## src/rtl/ibuf_prefetch.sv

```systemverilog
// Instruction prefetch buffer: fetches 16-bit words into a 16-entry RAM and tracks the byte-level read pointer.
// Define IBUF_PREFETCH_LOOKAHEAD_EN to issue back-to-back requests while buffer space remains.
module ibuf_prefetch (
  input  logic        clk,
  input  logic        rst_n,
  input  logic        flush,
  input  logic [19:0] flush_addr,
  output logic        mem_req,
  output logic [18:0] mem_addr,
  input  logic        mem_ack,
  input  logic [15:0] mem_rdata,
  output logic        buf_we,
  output logic [3:0]  buf_waddr,
  output logic [15:0] buf_wdata,
  input  logic        consume,
  input  logic [2:0]  consume_len,
  output logic [4:0]  rd_ptr,
  output logic [5:0]  level
);

  typedef enum logic [1:0] {
    S_IDLE,
    S_REQ,
    S_DROP
  } state_t;

  state_t      state, state_nxt;
  logic [4:0]  fill_words, fill_nxt;
  logic [3:0]  wr_ptr;
  logic [18:0] fetch_addr;
  logic [18:0] mem_addr_nxt;
  logic        ack_take;
  logic        consume_ok;
  logic [1:0]  words_freed;
  logic        space_idle;

  // A flush to an odd address leaves no valid byte until the first word lands.
  assign level = (fill_words == 5'd0) ? 6'd0
               : ({fill_words, 1'b0} - {5'b0, rd_ptr[0]});

  assign mem_req     = (state == S_REQ) || (state == S_DROP);
  assign consume_ok  = consume && !flush && (consume_len != 3'd0) && (consume_len != 3'd7)
                       && ({3'b0, consume_len} <= level);
  assign words_freed = 2'(({2'b0, rd_ptr[0]} + consume_len) >> 1);
  assign space_idle  = ({1'b0, fill_words} + {5'b0, buf_we}) < 6'd16;
  assign fill_nxt    = fill_words + {4'b0, buf_we} - (consume_ok ? {3'b0, words_freed} : 5'd0);

`ifdef IBUF_PREFETCH_LOOKAHEAD_EN
  logic space_after_ack;
  // The word being acknowledged now is also counted as occupying a slot.
  assign space_after_ack = ({1'b0, fill_words} + {5'b0, buf_we} + 6'd1) < 6'd16;
`endif

  always_comb begin
    // NOTE: every output of this block gets a default first so no path can infer a latch.
    state_nxt    = state;
    mem_addr_nxt = mem_addr;
    ack_take     = 1'b0;
    case (state)
      S_IDLE: begin
        if (!flush && space_idle) begin
          state_nxt    = S_REQ;
          mem_addr_nxt = fetch_addr;
        end
      end
      S_REQ: begin
        if (mem_ack) begin
          if (flush) begin
            state_nxt = S_IDLE;
          end else begin
            ack_take = 1'b1;
`ifdef IBUF_PREFETCH_LOOKAHEAD_EN
            if (space_after_ack) begin
              state_nxt    = S_REQ;
              mem_addr_nxt = fetch_addr + 19'd1;
            end else begin
              state_nxt = S_IDLE;
            end
`else
            state_nxt = S_IDLE;
`endif
          end
        end else if (flush) begin
          state_nxt = S_DROP;
        end
      end
      S_DROP: begin
        if (mem_ack) state_nxt = S_IDLE;
      end
      default: state_nxt = S_IDLE;
    endcase
  end

  // NOTE: all state updates use non-blocking assignments so every register sees pre-edge values.
  always_ff @(posedge clk or negedge rst_n) begin
    if (!rst_n) begin
      state      <= S_IDLE;
      mem_addr   <= '0;
      buf_we     <= 1'b0;
      buf_waddr  <= '0;
      buf_wdata  <= '0;
      rd_ptr     <= '0;
      fill_words <= '0;
      wr_ptr     <= '0;
      fetch_addr <= '0;
    end else begin
      state    <= state_nxt;
      mem_addr <= mem_addr_nxt;
      buf_we   <= ack_take;
      if (ack_take) begin
        buf_waddr <= wr_ptr;
        buf_wdata <= mem_rdata;
      end
      if (flush) begin
        fill_words <= '0;
        wr_ptr     <= '0;
        rd_ptr     <= {4'b0, flush_addr[0]};
        fetch_addr <= flush_addr[19:1];
      end else begin
        fill_words <= fill_nxt;
        if (ack_take) begin
          wr_ptr     <= wr_ptr + 4'd1;
          fetch_addr <= fetch_addr + 19'd1;
        end
        if (consume_ok) rd_ptr <= rd_ptr + {2'b0, consume_len};
      end
    end
  end

endmodule

```

## config.mk

```make
export PLATFORM = ihp-sg13g2
export DESIGN_NAME = ibuf_prefetch
export DESIGN_NICKNAME = d
export VERILOG_FILES = /design/src/rtl/ibuf_prefetch.sv
export SDC_FILE = /design/constraint.sdc
export NUM_CORES = 1
export LEC_CHECK = 0
export BUFFER_PORTS_ARGS = -buffer_cell sg13g2_buf_1
export CAP_MARGIN = 20
export CORE_UTILIZATION = 45
export CTS_CLUSTER_SIZE = 7
export DETAILED_ROUTE_END_ITERATION = 7
export PLACE_DENSITY = 0.73
export SYNTH_ARGS = -nofsm -noshare
export SYNTH_HDL_FRONTEND = slang
export SYNTH_SLANG_ARGS = --single-unit
```

## constraint.sdc

```tcl
create_clock -name clk -period 2.3 [get_ports clk]
set_input_delay 0.115 -clock clk [delete_from_list [all_inputs] [get_ports clk]]
set_output_delay 0.115 -clock clk [all_outputs]
set_load 0.01 [all_outputs]
```

==> metrics, run 1 <==
initial core utilization 45.9%; via count 3035; FF-to-FF setup slack 0.74 ns; fin util 58.1%; CP Max Fanout 8; part of the Yosys area used for sequential elements 54.0%; Worst-Margin Slew 0.423 ns; minimum clock period after layout 1.56 ns; worst hold path type input port to register; clock sinks 75; Crit path required time 2.51 ns; critical path startpoint category register; number of global-route vias before repair 3241; filler instances 774; crit-path max cell delay 0.24 ns; drt wl/cell 24.9 um; Post-Syn Area 0.00680 mm^2; GRT Total Usage 7.34%; Worst path top cell family by delay compound AO/OA/AOI/OAI gates; IO Pins 96; DRT antenna net count 0; Post-CTS Setup Repair Bufs 0; Final Hold Vio Count 0; Crit-path slowest cell dfrbpq_1; post-synth cell types 30; Clk pin slew, worst setup/hold paths 0.03 ns; 1st-iter DRT viols 172; largest net degree at the start of global routing 17; Yosys top cell by area dfrbpq_1; initial antenna violation count 0; CP endpoint kind register; Pwr per Cell Area 497 mW/mm^2; Synth warnings 1; Area Overhead vs Synth 26.6%; CTS root buf buf_4; flops & latches, synth 75; Via-to-Cell Ratio 5.69; global placement routability congestion 0.501; total CTS buffers 17; Final period util 67.8%; Mapped Nets 408; clk_skew 0.00645 ns; maximum clock frequency 641 MHz; GRT Max-Usage Layer Metal2; Slew headroom 83.1%; grt total ovfl 0; Max Buffers Root-to-Sink 2; dominant synthesized flop cell dfrbpq_1; Metal4 WL post-DR 191 um; Mapped Avg Cell Area 18.7 um^2; peak supply drop 7130 uV; Die Y 158 um; status finished with violations; global-route track usage on Metal2 17.7%; Die X 158 um; Pre-Repair DR Iteration Count 4; failing checks max-fanout violations; WP buf/inv 2; Tapcells 0; worst-skew pair later-pin latency 0.33 ns; # DRC 0; endpoints failing setup 0; die area 0.0249 mm^2; max cap viols 0; RSZ-0062 raised after global routing false; row count 32; core area 0.0148 mm^2; crit path cell chain nand2b_1 -> inv_1 -> o21ai_1 -> a21o_1 -> buf_1 -> nand3_1 -> a22oi_1 -> mux2_1; share of cells above drive strength 1 3.94%; CTS tree done; Metal2 wire length 7060 um; Placed Cells 474; Routed WL 13300 um; Port Buffer Count 95; Crit path arrival time 1.77 ns; CTS H-tree depth 4; Synth top area share 54.0%; max-fanout violation count 1; largest cells by area after synthesis dfrbpq_1, mux2_1, o21ai_1; Detail Placement HPWL 10100 um; P_leak 443 nW; gate count of the mapped netlist 364; worst setup path class register to register; Metal4 usage 0%; nets@finish 574; non-filler instance count after layout 533; Metal3 WL 6000 um; grt Metal3 use 12.2%; first-pass GRT wire length 20800 um; setup TNS 0 ns; ant diodes 0; Final Max Tran Viols 0
[where the power goes]
part	switching, mW	internal (mW)	total (mW)
clock	0.342	0.530	0.872
sequential	0.164	2.28	2.45
combinational	0.480	0.479	0.959
total	0.986	3.29	4.28
[synthesized netlist by cell type (all sizes together) (8+ instances only)]
cell type and n:
nand2 43, nand3 14, dfrbpq 75, xor2 19, mux2 45, xnor2 13
inv 13, nor2 25, o21ai 36, a21oi 12, buf 15, and2 8
[worst register-to-register path, stage delays in order, from the launching register on]
cell and delay (ns):
dfrbpq_1 0.24, nand2b_1 0.18, inv_1 0.06, o21ai_1 0.13, a21o_1 0.22, buf_1 0.18, nand3_1 0.13, a22oi_1 0.13
mux2_1 0.18
[layer usage]
| layer | part of all wire (%) | up-vias |
|---|---|---|
| Metal1 | - | 1654 |
| Metal5 | 0 | - |
| Metal4 | 1.4 | 0 |
| Metal2 | 53 | 1339 |
| Metal3 | 45 | 42 |
[final timing paths]
path	start	to	depth (start not counted)
worst max-delay path	fill_words[0]	fill_words[4]	8
worst min-delay path	consume	rd_ptr[2]	4
worst max register to register	fill_words[0]	fill_words[4]	8
worst min register to register	mem_addr[3]	mem_addr[3]	2
max in group asynchronous	rst_n	fill_words[4]	3
min in group asynchronous	rst_n	buf_wdata[7]	1
[area by class of cell]
type | instances | area (um^2) | share of cell area [%]
Multi-Input combinational cell | 261 | 2930 | 34.1
Clock buffer | 17 | 392 | 4.55
Clock inverter | 5 | 27.2 | 0.316
Inverter | 13 | 70.8 | 0.822
Timing Repair Buffer | 162 | 1510 | 17.6
Sequential cell | 75 | 3670 | 42.7
[state kept, by name (all words and copies together) (netlist names)]
register and cells:
buf_waddr 4, buf_wdata 16, buf_we 1, fetch_addr 19, fill_words 5, mem_addr 19, rd_ptr 5, state 2
wr_ptr 4
[layout by cell type, fill, tap and decap left out, drive strengths merged, types with 5 or more instances in the layout]
cell         count
a22oi            6
mux2            45
dlygate4sd3     37
a21oi           12
o21ai           36
nor4             6
buf            142
nor3             5
nor2            25
dfrbpq          75
xor2            19
inv             18
nand2           43
xnor2           13
a21o             5
nand3           14
nand2b           5
and2             8
[kinds of logic after synthesis]
kind of cell              Yosys count  share of synthesized area [%]
xor gates and xnor gates           32                           6.83
DFF                                75                           54.0
AOI/OAI and AO/OA                  60                           8.51
and+or+nand+nor                   124                           15.8
buffers and inverters              28                           2.88
muxes                              45                           12.0
[per-stage QoR]
step	power, mW	setup slack, ns	hold slack, ns	cell area [um^2]
after CTS	4.30	0.709	0.117	8610
after global placement	3.36	0.735	0.279	7590
after floorplan	3.01	0.943	0.171	6800
after detailed placement	3.39	0.750	0.281	7590
final	4.28	0.740	0.134	8610
after global routing	4.47	0.590	0.154	8610
[timing repair]
| action | 4_1_cts | 5_1_grt |
|---|---|---|
| endpoints found under the hold margin | 37 | 0 |
| hold buffers | 37 | 0 |
| gates resized for setup | 0 | 0 |
| endpoints found under the setup margin | 0 | 0 |
No activity file was read; power rests on OpenSTA's default activity.
==> inputs of run 2 (changes only) <==
==> constraint.sdc (replaced) <==
create_clock -name clk -period 1.5 [get_ports clk]
set_input_delay 0.075 -clock clk [delete_from_list [all_inputs] [get_ports clk]]
set_output_delay 0.075 -clock clk [all_outputs]
set_load 0.01 [all_outputs]
==> metrics, run 2 (synthesis gave the netlist of run 1 again) <==
max cap viols 0 (unchanged); global placement routability congestion 0.518 (+3.5%); drt wl/cell 25.5 um (+2.7%); biggest regs fetch_addr: 19 flops, mem_addr: 19 flops, buf_wdata: 16 flops; Final period util 91.5% (+24 points); maximum clock frequency 729 MHz (+14%); grt total ovfl 0 (unchanged); first-pass GRT wire length 21700 um (+4.7%); Port Buffer Count 95 (unchanged); worst r2r src fetch_addr[1]; largest net degree at the start of global routing 17 (unchanged); Tapcells 0 (unchanged); GRT Total Usage 7.63% (+0.29 points); die area 0.0249 mm^2 (unchanged); Detail Placement HPWL 10400 um (+2.9%); Final Max Tran Viols 0 (unchanged); commonest non-fill, non-tap cell in the layout buf_1; ant diodes 0 (unchanged); setup TNS 0 ns (unchanged); Via-to-Cell Ratio 5.73 (+0.56%); number of global-route vias before repair 3314 (+2.3%); fin util 59.4% (+1.2 points); Worst-Margin Slew 0.336 ns (-0.0867 ns); filler instances 738 (-4.7%); Routed WL 13900 um (+4.8%); Metal2 wire length 7740 um (+9.5%); 1st-iter DRT viols 179 (+4.1%); critical path startpoint category register; worst hold path type input port to async pin; IO Pins 96 (unchanged); Crit path arrival time 1.58 ns (-0.19 ns); Pwr per Cell Area 756 mW/mm^2 (+52%); worst r2r dst fetch_addr[18]; share of cells above drive strength 1 6.62% (+2.7 points); clock sinks 75 (unchanged); row count 32 (unchanged); FF-to-FF setup slack 0.13 ns (-0.61 ns); nets@finish 585 (+1.9%); Metal4 WL post-DR 265 um (+39%); CTS tree done; max-fanout violation count 1 (unchanged); area of the multi-input gates 0.00296 mm^2 (+0.87%); initial antenna violation count 0 (unchanged); RSZ-0062 raised after global routing false; CTS root buf buf_4; Die Y 158 um (unchanged); failing checks max-fanout violations; worst setup path class register to register; via count 3115 (+2.6%); Max Buffers Root-to-Sink 2 (unchanged); Metal3 WL 5890 um (-1.9%); Clk pin slew, worst setup/hold paths 0.03 ns (about the same); CP endpoint kind register; endpoints failing setup 0 (unchanged); Slew headroom 86.6% (+3.5 points); # DRC 0 (unchanged); P_leak 443 nW (about the same); Post-CTS Setup Repair Bufs 0 (unchanged); clk_skew 0.00858 ns (+0.00213 ns); top routing layer in use Metal4; status finished with violations; initial core utilization 45.9% (unchanged); Die X 158 um (unchanged); core area 0.0148 mm^2 (unchanged); DRT antenna net count 0 (unchanged); total CTS buffers 17 (unchanged); peak supply drop 7460 uV (+4.7%); total power 6.65 mW (+56%); most frequent cells in the layout buf_1, dfrbpq_1, mux2_1; CTS H-tree depth 4 (unchanged); Pre-Repair DR Iteration Count 4 (unchanged); FF+latch area 0.00368 mm^2 (about the same); Register-to-Register Path Depth 7 (-1); worst-skew pair later-pin latency 0.33 ns (about the same); Crit path required time 1.70 ns (-0.81 ns); Final Hold Vio Count 0 (unchanged); minimum clock period after layout 1.37 ns (-0.187 ns); Area Overhead vs Synth 29.3%; CP Max Fanout 5 (-3); Min Hold Slack 0.0944 ns (-0.0394 ns)
run 2: changes by cell type in the layout (fill, tap and decap cells not counted), sizes merged:
cell / previous run / this run
buf: 142 / 153
run 2: area by class of cell:
type                    instances  share of cell area (%)
flip-flops and latches         75                    41.8
multi-input cells             261                    33.6
inverters                      13                   0.805
clock buffers                  17                    4.46
clock inverters                 5                   0.310
repair buffers                173                    19.0
run 2: per-layer routing:
layer,global-route usage [%],vias up
Metal1,-,1672
Metal2,20.1,1390
Metal3,11.4,53
Metal4,0,0
Metal5,0,-
run 2: report_power, final:
group	switching [mW]	total, mW	internal [mW]
Combinational	0.786	1.58	0.789
Clock	0.521	1.33	0.812
Sequential	0.242	3.74	3.50
run 2: through the flow:
step                setup WS [ns]  std cells  cell area (um^2)
finish                      0.127        544              8790
floorplan                   0.143        364              6800
detailed placement         0.0949        485              7740
global placement            0.142        485              7740
global route              0.00464        544              8790
CTS                       0.00445        544              8770
run 2: how the worst max path moves through the flow:
stage | startpoint | end | slack, ns | cells after the start
final | fetch_addr[1] | fetch_addr[18] | 0.13 | 7
after CTS | rd_ptr[0] | level[4] | 0.004 | 7
after detailed placement | rd_ptr[0] | rd_ptr[0] | 0.09 | 8
after floorplan | state[1] | fetch_addr[18] | 0.14 | 8
after global routing | rd_ptr[0] | level[4] | 0.005 | 7
after global placement | fetch_addr[1] | fetch_addr[18] | 0.14 | 7
run 2: repair_timing:
item                                    4_1_cts  5_1_grt
resized for setup                             0        5
hold endpoints to repair                     37        0
hold buffers                                 37        0
endpoints found under the setup margin        0       12
run 2: worst max-delay path, cell delays in order (launching register included):
cell and delay [ns]:
dfrbpq_1 0.22, nand3_1 0.17, nor4_2 0.17, and4_2 0.25
and4_1 0.20, nand2_2 0.06, xor2_1 0.10, o21ai_1 0.08
==> inputs of run 3 (changes only) <==
--- a/config.mk
+++ b/config.mk
@@ -7,10 +7,10 @@
 export LEC_CHECK = 0
 export BUFFER_PORTS_ARGS = -buffer_cell sg13g2_buf_1
 export CAP_MARGIN = 20
-export CORE_UTILIZATION = 45
+export CORE_UTILIZATION = 35
 export CTS_CLUSTER_SIZE = 7
 export DETAILED_ROUTE_END_ITERATION = 7
-export PLACE_DENSITY = 0.73
+export PLACE_DENSITY = 0.59
 export SYNTH_ARGS = -nofsm -noshare
 export SYNTH_HDL_FRONTEND = slang
 export SYNTH_SLANG_ARGS = --single-unit
==> metrics, run 3 (synthesis gave the netlist of run 1 again) <==
status finished with violations; failing checks max-fanout violations; Pre-Repair DR Iteration Count 4 (unchanged); Worst-Margin Slew 0.263 ns (-0.0735 ns); FF-to-FF setup slack 0.07 ns (-0.06 ns); biggest regs fetch_addr: 19 flops, mem_addr: 19 flops, buf_wdata: 16 flops; clock sinks 75 (unchanged); via count 3099 (-0.51%); IO Pins 96 (unchanged); Worst path top cell family by delay simple AND/OR/NAND/NOR gates; Die X 174 um (+10%); worst hold path type input port to async pin; Final Max Tran Viols 0 (unchanged); Pwr per Cell Area 826 mW/mm^2 (+9.2%); Tapcells 0 (unchanged); RSZ-0062 raised after global routing true; crit path cell chain buf_1 -> and2_1 -> mux2_1 -> nand2b_1 -> nor3_1 -> a21oi_1 -> nor4_1 -> or4_1; final instance area 0.00915 mm^2 (+4.1%); CTS root buf buf_8; Critical Path Sink fill_words[1]; Final Hold Vio Count 0 (unchanged); Max Buffers Root-to-Sink 2 (unchanged); minimum clock period after layout 1.43 ns (+0.0564 ns); # DRC 0 (unchanged); share of cells above drive strength 1 6.74% (+0.12 points); initial core utilization 36.0% (-9.9 points); commonest non-fill, non-tap cell in the layout buf_1; Clk pin slew, worst setup/hold paths 0.03 ns (about the same); largest net degree at the start of global routing 17 (unchanged); crit-path max cell delay 0.22 ns (-0.03 ns); dpl cell area 0.00773 mm^2 (-0.21%); first-pass GRT wire length 22100 um (+1.6%); CP Max Fanout 7 (+2); global placement routability congestion 0.515 (-0.56%); global-route track usage on Metal2 15.7% (-4.4 points); row count 36 (+13%); CTS tree done; die area 0.0304 mm^2 (+22%); endpoints failing setup 0 (unchanged); GRT Max-Usage Layer Metal2; worst setup path class register to register; Detail Placement HPWL 10500 um (+0.94%); P_leak 676 nW (+53%); clk_skew 0.0136 ns (+0.00499 ns); Routed WL 13800 um (-0.62%); grt Metal3 use 10.3% (-1.1 points); WP buf/inv 1 (+1); initial antenna violation count 0 (unchanged); ant diodes 0 (unchanged); drt wl/cell 25.1 um (-1.5%); Crit path arrival time 1.60 ns (+0.02 ns); Worst Setup SP rd_ptr[0]; nets@finish 590 (+0.85%); setup TNS 0 ns (unchanged); max cap viols 0 (unchanged); total CTS buffers 17 (unchanged); Worst path depth 8 (+1); number of global-route vias before repair 3349 (+1.1%); DRT antenna net count 0 (unchanged); worst r2r dst fill_words[1]; Register-to-Register Path Depth 8 (+1); Crit path required time 1.67 ns (-0.03 ns); grt total ovfl 0 (unchanged); peak supply drop 9860 uV (+32%); Crit-path slowest cell dfrbpq_1; core area 0.0189 mm^2 (+27%); Via-to-Cell Ratio 5.64 (-1.4%); critical path startpoint category register; most frequent cells in the layout buf_1, dfrbpq_1, mux2_1; Metal4 usage 0% (unchanged); Final period util 95.3% (+3.8 points); maximum clock frequency 700 MHz (-3.9%); Die Y 174 um (+10%); Slew headroom 89.5% (+2.9 points); worst r2r src rd_ptr[0]; CP endpoint kind register; GRT Total Usage 6.34% (-1.3 points); Port Buffer Count 95 (unchanged); filler instances 1071 (+45%); 1st-iter DRT viols 147 (-18%); Area Overhead vs Synth 34.5%; CTS H-tree depth 4 (unchanged); worst-skew pair later-pin latency 0.30 ns (-0.03 ns); max-fanout violation count 1 (unchanged)
## run 3: cell count changes in the layout (fill, tap and decap cells not counted), sizes merged
cell	previous run	this run
buf	153	158
## run 3: power by group
group / total (mW) / internal, mW / switching (mW)
Combinational: 1.53 / 0.782 / 0.748
Clock: 2.27 / 1.60 / 0.671
Sequential: 3.76 / 3.50 / 0.253
## run 3: area by class of cell
cell class	instances	area, um^2	area share (%)
Multi-Input combinational cell	261	2950	32.3
Sequential cell	75	3680	40.2
Timing Repair Buffer	178	1670	18.3
Clock inverter	5	27.2	0.297
Clock buffer	17	749	8.19
Inverter	13	70.8	0.773
## run 3: routing by layer
layer / wire (um) / vias to the layer above / share of wire, %
Metal3: 6400 / 29 / 46
Metal4: 141 / 0 / 1.0
Metal1: - / 1681 / -
Metal2: 7260 / 1389 / 53
Metal5: 0 / - / 0
## run 3: worst min-delay path by stage
| stage | start | end | slack [ns] |
|---|---|---|---|
| after floorplan | mem_ack | state[1] | 0.13 |
| after global placement | flush_addr[6] | fetch_addr[5] | 0.24 |
| after detailed placement | flush_addr[7] | fetch_addr[6] | 0.24 |
| after CTS | rst_n | fetch_addr[11] | 0.09 |
| after global routing | rst_n | fetch_addr[11] | 0.07 |
| final | rst_n | mem_addr[10] | 0.09 |
## run 3: metrics by stage
stage               hold WS (ns)  power (mW)  setup WS, ns  utilization (%)  instances
floorplan                  0.131        4.62         0.143                -        364
global placement           0.239        5.22         0.148             40.9        487
detailed placement         0.241        5.25         0.105             40.9        487
CTS                       0.0865        7.61        0.0886             48.2        546
global route              0.0701        7.92       -0.0177             48.5        549
finish                    0.0872        7.56        0.0710             48.5        549
## run 3: what timing repair did
action | 4_1_cts | 5_1_grt
setup endpoints to repair | 0 | 5
setup buffers | 0 | 3
gates resized for setup | 0 | 5
hold endpoints to repair | 37 | 0
hold buffers | 37 | 0
